`src/rtl/packet_arbiter.sv`:
```
// Round-robin packet arbiter: shares one AXI-stream sink between INPUTS sources,
// holding each grant from the first beat through the tlast beat.
module packet_arbiter #(
   parameter int WIDTH  = 8,
   parameter int INPUTS = 2,   // 2..4, grant index is 2 bits wide
   parameter int CBITS  = 8
) (
   input  logic                      clock,
   input  logic                      reset,
   input  logic [INPUTS-1:0]         s_tvalid,
   output logic [INPUTS-1:0]         s_tready,
   input  logic [INPUTS-1:0]         s_tlast,
   input  logic [INPUTS*WIDTH-1:0]   s_tdata,
   output logic                      m_tvalid,
   input  logic                      m_tready,
   output logic                      m_tlast,
   output logic [WIDTH-1:0]          m_tdata,
   output logic                      busy_o,
   output logic [1:0]                grant_o,
   output logic [INPUTS*CBITS-1:0]   count_o
);

   typedef enum logic {IDLE, BUSY} state_t;

   state_t             r_state;
   state_t             w_state_next;
   logic [1:0]         r_grant;
   logic [1:0]         w_grant_next;
   logic [1:0]         r_last;
   logic [1:0]         w_last_next;
   logic               w_any_req;
   logic [1:0]         w_pick;
   logic               w_sel_valid;
   logic               w_sel_last;
   logic [WIDTH-1:0]   w_sel_data;
   logic               w_done;

   // Scan last+1, last+2, ... and take the first requester; iterating from the
   // farthest offset down lets the nearest one overwrite the pick.
   always_comb begin
      int idx;
      idx       = 0;
      w_any_req = 1'b0;
      w_pick    = 2'd0;
      for (int k = INPUTS; k >= 1; k--) begin
         idx = int'(r_last) + k;
         if (idx >= INPUTS) begin
            idx = idx - INPUTS;
         end
         for (int i = 0; i < INPUTS; i++) begin
            if ((i == idx) && s_tvalid[i]) begin
               w_any_req = 1'b1;
               w_pick    = 2'(i);
            end
         end
      end
   end

   always_comb begin
      w_sel_valid = 1'b0;
      w_sel_last  = 1'b0;
      w_sel_data  = '0;
      for (int i = 0; i < INPUTS; i++) begin
         if (r_grant == 2'(i)) begin
            w_sel_valid = s_tvalid[i];
            w_sel_last  = s_tlast[i];
            w_sel_data  = s_tdata[i*WIDTH +: WIDTH];
         end
      end
   end

   always_ff @(posedge clock) begin
      if (reset) begin
         r_state <= IDLE;
         r_grant <= 2'd0;
         r_last  <= 2'(INPUTS-1);
      end else begin
         r_state <= w_state_next;
         r_grant <= w_grant_next;
         r_last  <= w_last_next;
      end
   end

   // The output side is a pure pass-through of the granted source while BUSY.
   always_comb begin
      w_state_next = r_state;
      w_grant_next = r_grant;
      w_last_next  = r_last;
      w_done       = 1'b0;
      m_tvalid     = 1'b0;
      m_tlast      = 1'b0;
      m_tdata      = '0;
      case (r_state)
         IDLE: begin
            if (w_any_req) begin
               w_grant_next = w_pick;
               w_state_next = BUSY;
            end
         end
         BUSY: begin
            m_tvalid = w_sel_valid;
            m_tlast  = w_sel_last;
            m_tdata  = w_sel_data;
            if (w_sel_valid && m_tready && w_sel_last) begin
               w_done       = 1'b1;
               w_last_next  = r_grant;
               w_state_next = IDLE;
            end
         end
         default: w_state_next = IDLE;
      endcase
   end

   generate
      for (genvar gi = 0; gi < INPUTS; gi++) begin : g_src
         logic [CBITS-1:0] r_count;

         assign s_tready[gi] = (r_state == BUSY) && (r_grant == 2'(gi)) && m_tready;

         always_ff @(posedge clock) begin
            if (reset) begin
               r_count <= '0;
            end else if (w_done && (r_grant == 2'(gi))) begin
               r_count <= r_count + 1'b1;
            end
         end

         assign count_o[gi*CBITS +: CBITS] = r_count;
      end
   endgenerate

   assign busy_o  = (r_state == BUSY);
   assign grant_o = r_grant;

endmodule

```
`config.mk`:
```
export PLATFORM = asap7
export DESIGN_NAME = packet_arbiter
export DESIGN_NICKNAME = d
export VERILOG_FILES = /design/src/rtl/packet_arbiter.sv
export SDC_FILE = /design/constraint.sdc
export NUM_CORES = 1
export LEC_CHECK = 0
export BUFFER_PORTS_ARGS = -buffer_cell BUFx2_ASAP7_75t_R
export CORE_MARGIN = 0.75
export CORE_UTILIZATION = 45
export CORNER = TC
export DETAILED_ROUTE_END_ITERATION = 16
export PLACE_DENSITY_LB_ADDON = 0.25
export SETUP_SLACK_MARGIN = 20.0
export SYNTH_ARGS = -nofsm -noshare
export SYNTH_HDL_FRONTEND = slang
export SYNTH_SLANG_ARGS = --single-unit
```
`constraint.sdc`:
```
# times in ps, capacitances in fF
create_clock -name clock -period 350 [get_ports clock]
set_input_delay 70 -clock clock [delete_from_list [all_inputs] [get_ports clock]]
set_output_delay 70 -clock clock [all_outputs]
set_load 2 [all_outputs]
```
Yosys cells after proc, flatten, opt, wreduce, memory -nomap -nowiden

Index checks and enable logic that the tools add are counted.

Register bits: 21
Bits in latches: 0
Memory bits (writable): 0
ROM bits: 0
Input bits: 23
Output and inout bits: 31
Memories: 0

Add/subtract/negate cells: 6
Multipliers: 0
Divide/modulo/power cells: 0
Order comparisons: 2
Eq/ne operators: 3
Shift operators: 0
Multiplexer cells: 23
Bitwise operators: 1
Reductions and logical operators: 17

Operators with widths:

| operator                                            | count |
|---|---|
| equality test 2 x 32 -> 1 bit, first input constant | 2 |
| zero test 32 bit                                    | 2 |
| 2-to-1 mux 32 bit                                   | 2 |
| 2-to-1 mux 8 bit                                    | 3 |
| adder 8 x 1 -> 8 bit, second input constant         | 2 |
| 2-to-1 mux 1 bit                                    | 15 |
| logical AND 1 bit                                   | 12 |
| subtractor 3 x 2 -> 4 bit, second input constant    | 2 |
| >= comparator 3 x 2 -> 1 bit, second input constant | 2 |
| 2-to-1 mux 2 bit                                    | 2 |
| AND reduction 2 bit                                 | 2 |
| adder 2 x 1 -> 3 bit, second input constant         | 1 |
| adder 2 x 2 -> 3 bit, second input constant         | 1 |
| equality test 2 x 1 -> 1 bit, second input constant | 1 |
| zero test 2 bit                                     | 1 |
| case mux 1 bit (2 select lines)                     | 1 |
| inverter 1 bit                                      | 1 |

Longest topological paths before layout

Gate-level depths: netlist of run 1.

Depth in word-level cells: 11
Mapped depth: 5

Worst setup path before layout of run 1

No wires, ideal clock.

Kind: register to output
Start: register r_grant[0] (netlist: grant_o[0])
End: output m_tdata[0]
Arrival: 169.2 ps
Data required time: 280.0 ps
Path slack: 110.8 ps
Cell stages (with the launch flop): 5
Buffers on the path: 1
Cells stage by stage: DFFHQNx1 -> INVx1 -> BUFx2 -> AO21x1 -> AND2x2

Cells in the longest elaborated chain, start to end: 4
Elaborated cells between the ends (all ways): 5
Classes of those cells: eq/ne (1); mux (3); reduce/logical (1)

Ends and longest elaborated chain:

| what                   | RTL line | source |
|---|---|---|
| start, declared        | 27       | `logic [1:0] r_grant;` |
| start signal, assigned | 79       | `r_grant <= w_grant_next;` |
| zero test 2 bit        | 64       | `if (r_grant == 2'(i)) begin` |
| 2-to-1 mux 8 bit       | 64       |  |
| 2-to-1 mux 8 bit *     | 64       |  |
| 2-to-1 mux 8 bit *     | 93       | `case (r_state)` |
| end, declared          | 17       | `output logic [WIDTH-1:0] m_tdata,` |

Every way passes the cells marked *; elsewhere a longest branch is shown, timed or not.

Worst setup path in the final report of run 1

Start: register r_grant[0] (netlist: grant_o[0])
End: output m_tvalid

Cells in the longest elaborated chain, start to end: 4
Elaborated cells between the ends (all ways): 5
Classes of those cells: eq/ne (1); mux (3); reduce/logical (1)

Ends and longest elaborated chain:

| what               | RTL line | source |
|---|---|---|
| zero test 2 bit    | 64       |  |
| 2-to-1 mux 1 bit   | 64       |  |
| 2-to-1 mux 1 bit * | 64       |  |
| 2-to-1 mux 1 bit * | 93       |  |
| end, declared      | 14       | `output logic m_tvalid,` |

Marks and branches as above.

==> out/metrics.cfg, run 1 <==
[placement]
placed_cells = 236
place_congestion = 0.5342
dpl.hpwl_um = 265.7
io_buffers = 52

[floorplanning]
coreArea_um2 = 35.93
die_height_um = 7.601
boundaryPins = 54
core.rowCount = 22
die-area_um2 = 57.78
initial_core_util_pct = 46.63
fp.dieW_um = 7.601

[layout]
layout_common_cells = BUFx2 (55), AND2x2 (24), INVx1 (20), DFFHQNx1 (19), AO21x1 (15)
n_antenna_cell = 0
fillCellCount = 227
fin_util_pct = 61.49
area_growth_pct = 31.86
register_area_um2 = 5.540
multi_input_area_um2 = 9.608
drive_above_1_share_pct = 48.73
stdcell_count = 241
nets = 221
final_common_cell = BUFx2

[clock_tree]
cts-root-buf = BUFx2
cts-htree-levels = 1
cts_tree = done
cts.sinks = 19
cts_buffers = 3
cts.hold.buffers_added = 0
path_clk_slew_ps = 36
max-clock-path-buffers = 2
clock_latency_ps = 47

[timing]
max-slew-margin-rel_pct = 65.53
finalSetupTns_ps = 0
maxSlewViolCount = 0
tightestPinTransition_ps = 110.3
rsz0062_at_grt = false
finalHoldViolations = 0
layout_min_cycle_time_ps = 318.1
setup_viol = 0
finClkSkew_ps = 3.726
fin_crit_sh_pct = 90.88
fmax_mhz = 3144

[yosys]
ys_warn_count = 1
synth_fp_nets = 169
synth_top_cell_by_area = DFFHQNx1
avgSynthCellArea_um2 = 0.1147
synth.distinct_cells = 27
netlist_area_um2 = 16.75
synthCells = 146
ys_seq_area_share_pct = 33.07
synth_top_area_share_pct = 33.07
yosys-top-cells-area = DFFHQNx1 (33%), AND2x2 (13%), AO21x1 (7.8%)
ys_ff_latch = 19

[power_and_ir_drop]
power.leakage_nw = 20.69
power.total_mw = 0.1512
powerDensity_mw_per_mm2 = 6846
ir_drop_uv = 2968

[critical_path]
worst-setup-path-type = register to primary output
critPathArrivalTime_ps = 248
cp_max_fo = 11
cp.required_ps = 280
startpoint_type = register
crit_path_end_kind = primary output

[drt]
drt-vias-per-instance = 5.535
drc = 0
routed-via-count = 1334
ant_nets = 0
wire_per_inst_um = 1.344
drt-initial-drc-count = 66
drt-total-wl_um = 324
firstDrtPassIters = 3

[run]
maxCapViolations = 0

[global_routing]
grt_max_degree = 17
track_usage_pct = 7.066
grt_pass1_vias = 1365
gr-total-overflow = 0
grt_pass1_wl_um = 534

[hold_path]
holdCritPathClass = primary input to register

[outcome]
status = finished clean

## final timing paths
kind / to / startpoint / cells past startpoint / slack (ps)
min reg2reg: r_last[0] / r_last[0] / 1 / 50
max reg2reg: g_src[0].r_count[3] / grant_o[0] / 5 / 85
max: m_tvalid / grant_o[0] / 5 / 32
min: g_src[1].r_count[3] / reset / 2 / 37
## cell usage after synthesis
cell type / count
NAND3x1: 1
AND3x1: 11
AOI211x1: 1
BUFx2: 5
OR3x1: 9
AND4x2: 1
NAND2x1: 4
XNOR2x2: 3
XNOR2x1: 1
INVx1: 22
BUFx6f: 1
AND2x2: 24
AO21x1: 15
OA21x2: 2
AND4x1: 1
OR2x2: 2
OR4x1: 3
OAI21x1: 7
TIELOx1: 1
DFFHQNx1: 19
AOI21x1: 1
OA211x2: 2
BUFx3: 1
OR5x1: 3
NOR2x1: 4
AO31x2: 1
AND3x2: 1
## power by group
| part | internal, mW | switching, mW |
|---|---|---|
| sequential | 0.0645 | 0.00119 |
| clock | 0.0371 | 0.0216 |
| combinational | 0.0146 | 0.0121 |
## metal layers
layer,track usage [%],up-vias,share of wire [%],wire (um)
M7,0,-,0,0
M6,0,0,0,0
M5,3.292,0,7.4,24
M4,2.896,35,6.8,22
M3,14.66,66,49,158
M2,13.63,653,36,118
M1,-,580,-,-
## per-stage QoR
step / cell area, um2 / hold WS, ps / setup WS [ps]
after global placement: 21.32 / 51.10 / 88.04
after floorplan: 16.75 / 49.23 / 110.8
final: 22.09 / 36.91 / 31.93
after CTS: 21.97 / 36.05 / 26.84
after detailed placement: 21.32 / 51.13 / 85.19
after global routing: 22.09 / 32.44 / 22.05
## critical path, cell delays in order, from the launching register on
cell	delay [ps]
DFFHQNx1	74
BUFx3	36
AND2x2	24
AO21x1	24
AND2x2	21
BUFx2	21
## state kept, by name, summed over array words and instances (netlist names)
| name | cells |
|---|---|
| grant_o | 1 |
| g_src.r_count | 16 |
| busy_o | 1 |
| r_last | 1 |
## timing repair
item / in CTS / in global routing
gates resized for setup: 0 / 2
setup buffers: 0 / 1
endpoints found under the setup margin: 0 / 12
endpoints found under the hold margin: 0 / 0
## cell type report
| cell class | count | share of cell area [%] |
|---|---|---|
| sequential | 19 | 25.08 |
| tie | 1 | 0.1980 |
| inverter | 22 | 4.488 |
| tap | 44 | 5.809 |
| multi-input combinational | 97 | 43.50 |
| timing repair buffer | 54 | 17.95 |
| clock buffer | 4 | 2.970 |
## logic make-up after synthesis
family,count (synthesis),share of synthesized area [%]
buf+inv,29,9.312
simple gates,64,34.99
other cells,1,0.2611
compound gates,29,18.45
xor+xnor,4,3.916
flops,19,33.07
(Power assumes the default switching activity.)
==> run 2: changes to the inputs <==
- ABC_AREA: not set -> 1
==> run 2 against run 1 <==
Effect of this change: power is 14% lower; sequential share of layout area decreased by 3.4 points; register-to-register slack lost 13 ps; synthesized area grew 24%; core utilization fell by 3.0 points; critical path type unchanged; highest routed layer unchanged.
==> out/metrics.cfg, run 2 <==
[outcome]
status = finished clean  ; unchanged

[power_and_ir_drop]
power.leakage_nw = 22.84  ; was 20.69 nW
power.total_mw = 0.1305  ; was 0.1512 mW
powerDensity_mw_per_mm2 = 5099  ; was 6846 mW/mm2
ir_drop_uv = 1317  ; was 2968 uV

[placement]
dpl_cell_area_um2 = 25.27  ; was 21.32 um2
dpl.hpwl_um = 297.7  ; was 265.7 um
place_congestion = 0.5253  ; was 0.5342
placed_cells = 268  ; was 236
dpl_worst_slack_ps = 58.65  ; was 85.19 ps
io_buffers = 52  ; unchanged

[clock_tree]
clock_latency_ps = 47  ; about the same
path_clk_slew_ps = 35  ; was 36 ps
cts_buffers = 3  ; unchanged
cts.sinks = 19  ; unchanged
cts_tree = done  ; unchanged
max-clock-path-buffers = 2  ; unchanged
cts-htree-levels = 1  ; unchanged
cts-root-buf = BUFx2  ; unchanged
cts_setup_buffers = 0  ; unchanged

[timing]
setup_viol = 0  ; unchanged
fin_crit_sh_pct = 90.65  ; was 90.88%
setup_slack_ps = 32.73  ; was 31.93 ps
finClkSkew_ps = 4.096  ; was 3.726 ps
maxSlewViolCount = 0  ; unchanged
fmax_mhz = 3152  ; was 3144 MHz
tightestPinTransition_ps = 88.94  ; was 110.3 ps
finalSetupTns_ps = 0  ; unchanged
max-slew-margin-rel_pct = 72.21  ; was 65.53%
timing.hold.ws_ps = 51.28  ; was 36.91 ps
finalHoldViolations = 0  ; unchanged
rsz0062_at_grt = false  ; unchanged
layout_min_cycle_time_ps = 317.3  ; was 318.1 ps

[yosys]
synth_commonest_cells = NAND2x1 (23), INVx1 (22), OA21x2 (20)  ; was AND2x2 (24), INVx1 (22), DFFHQNx1 (19)
synthCells = 174  ; was 146
synth_top_area_share_pct = 26.61  ; was 33.07%
yosysMostFrequentCell = NAND2x1  ; was AND2x2
avgSynthCellArea_um2 = 0.1197  ; was 0.1147 um2
ys.flop_type = DFFHQNx1  ; unchanged
yosys-top-cells-area = DFFHQNx1 (27%), OA21x2 (9.8%), NAND2x1 (9.7%)  ; was DFFHQNx1 (33%), AND2x2 (13%), AO21x1 (7.8%)
netlist_area_um2 = 20.82  ; was 16.75 um2
ys_ff_latch = 19  ; unchanged
synth_top_cell_by_area = DFFHQNx1  ; unchanged
synth_async_sr_flop_share_pct = 0  ; unchanged
ys_seq_area_share_pct = 26.61  ; was 33.07%
synth_fp_nets = 197  ; was 169
synth.distinct_cells = 23  ; was 27
ys_warn_count = 1  ; unchanged

[critical_path]
critPathArrivalTime_ps = 247  ; was 248 ps
critPathMaxStageDelay_ps = 91  ; was 74 ps
r2r_start = grant_o[0]  ; unchanged
path_common_cell = OA21x2  ; was AND2x2
worst-setup-path-type = register to primary output  ; unchanged
cp_max_fo = 11  ; unchanged
worst_path_max_delay_cell = DFFHQNx2  ; was DFFHQNx1
crit_start = grant_o[0]  ; unchanged
startpoint_type = register  ; unchanged
cp.required_ps = 280  ; about the same
path_cells = BUFx3 -> OA21x2 -> OA21x2 -> BUFx2  ; was BUFx3 -> AND2x2 -> AO21x1 -> AND2x2 -> BUFx2
crit_path_end_kind = primary output  ; unchanged

[layout]
stdcell_count = 272  ; was 241
largest_reg_flops = 16  ; unchanged
final_common_cell = BUFx2  ; unchanged
fin_util_pct = 58.50  ; was 61.49%
final_area_um2 = 25.59  ; was 22.09 um2
nets = 248  ; was 221
regMostFlops = g_src.r_count  ; unchanged
area_growth_pct = 22.90  ; was 31.86%
fillCellCount = 266  ; was 227
layout_common_cells = BUFx2 (56), NAND2x1 (23), INVx1 (21), OA21x2 (20), DFFHQNx1 (18)  ; was BUFx2 (55), AND2x2 (24), INVx1 (20), DFFHQNx1 (19), AO21x1 (15)
n_antenna_cell = 0  ; unchanged
drive_above_1_share_pct = 46.88  ; was 48.73%

[global_routing]
grt_max_degree = 18  ; was 17
grt_pass1_wl_um = 629  ; was 534 um
gr-total-overflow = 0  ; unchanged
track_usage_pct = 7.078  ; was 7.066%
grt_pass1_vias = 1476  ; was 1365

[hold_path]
min_from = reset  ; unchanged
holdCritPathClass = primary input to register  ; unchanged

[floorplanning]
initial_core_util_pct = 47.60  ; was 46.63%
fp.dieW_um = 8.301  ; was 7.601 um
core.rowCount = 24  ; was 22
boundaryPins = 54  ; unchanged
die_height_um = 8.301  ; was 7.601 um
die-area_um2 = 68.91  ; was 57.78 um2
coreArea_um2 = 43.74  ; was 35.93 um2

[drt]
ant_nets = 0  ; unchanged
drt-total-wl_um = 373  ; was 324 um
drt-vias-per-instance = 5.688  ; was 5.535
wire_per_inst_um = 1.371  ; was 1.344 um
routed-via-count = 1547  ; was 1334
drc = 0  ; unchanged
drt-initial-drc-count = 8  ; was 66
firstDrtPassIters = 2  ; was 3

[run]
maxCapViolations = 0  ; unchanged

-- run 2: final timing paths --
check                                            to  slack, ps  cells after the start
worst max-delay path                     m_tdata[5]         33                      4
worst min-delay path            g_src[0].r_count[6]         51                      2
worst max register to register  g_src[1].r_count[5]         72                      7
worst min register to register  g_src[0].r_count[4]         58                      1
-- run 2: per-layer routing --
metal	wire (um)	GRT usage [%]	vias to the layer above
M7	0	0	-
M6	0	0	0
M2	159	16.78	790
M1	-	-	650
M5	17	3.211	0
M4	41	2.379	25
M3	154	12.33	82
-- run 2: layout make-up --
cell class	count	area [um2]	area share (%)
multi-input combinational	123	13.21	51.62
tie	1	0.04374	0.1709
timing repair buffer	54	3.966	15.50
sequential	19	5.555	21.71
clock buffer	4	0.2916	1.140
tap	48	1.400	5.470
inverter	23	1.123	4.387
-- run 2: timing repair --
item	4_1_cts	5_1_grt
endpoints found under the setup margin	9	9
pin swaps	0	0
gates resized for setup	1	1
hold buffers	0	0
-- run 2: logic make-up after synthesis --
kind of cell / after synthesis / share of synthesized area, %
AND/OR/NAND/NOR: 68 / 33.19
AO/OA/AOI/OAI: 49 / 25.63
buffers and inverters: 31 / 9.734
flip-flops: 19 / 26.61
XOR/XNOR: 6 / 4.622
other: 1 / 0.2101
-- run 2: power by group --
part	total [mW]	internal, mW	switching, mW
registers	0.0662	0.0647	0.00149
clock network	0.0325	0.0117	0.0208
logic	0.0318	0.0151	0.0166
total	0.130	0.0915	0.0390
-- run 2: critical path: cells and delay by family (launching register included) --
| kind | cells | cell delay [ps] |
|---|---|---|
| flip-flops | 1 | 91 |
| buffers and inverters | 2 | 62 |
| AO/OA/AOI/OAI | 2 | 44 |
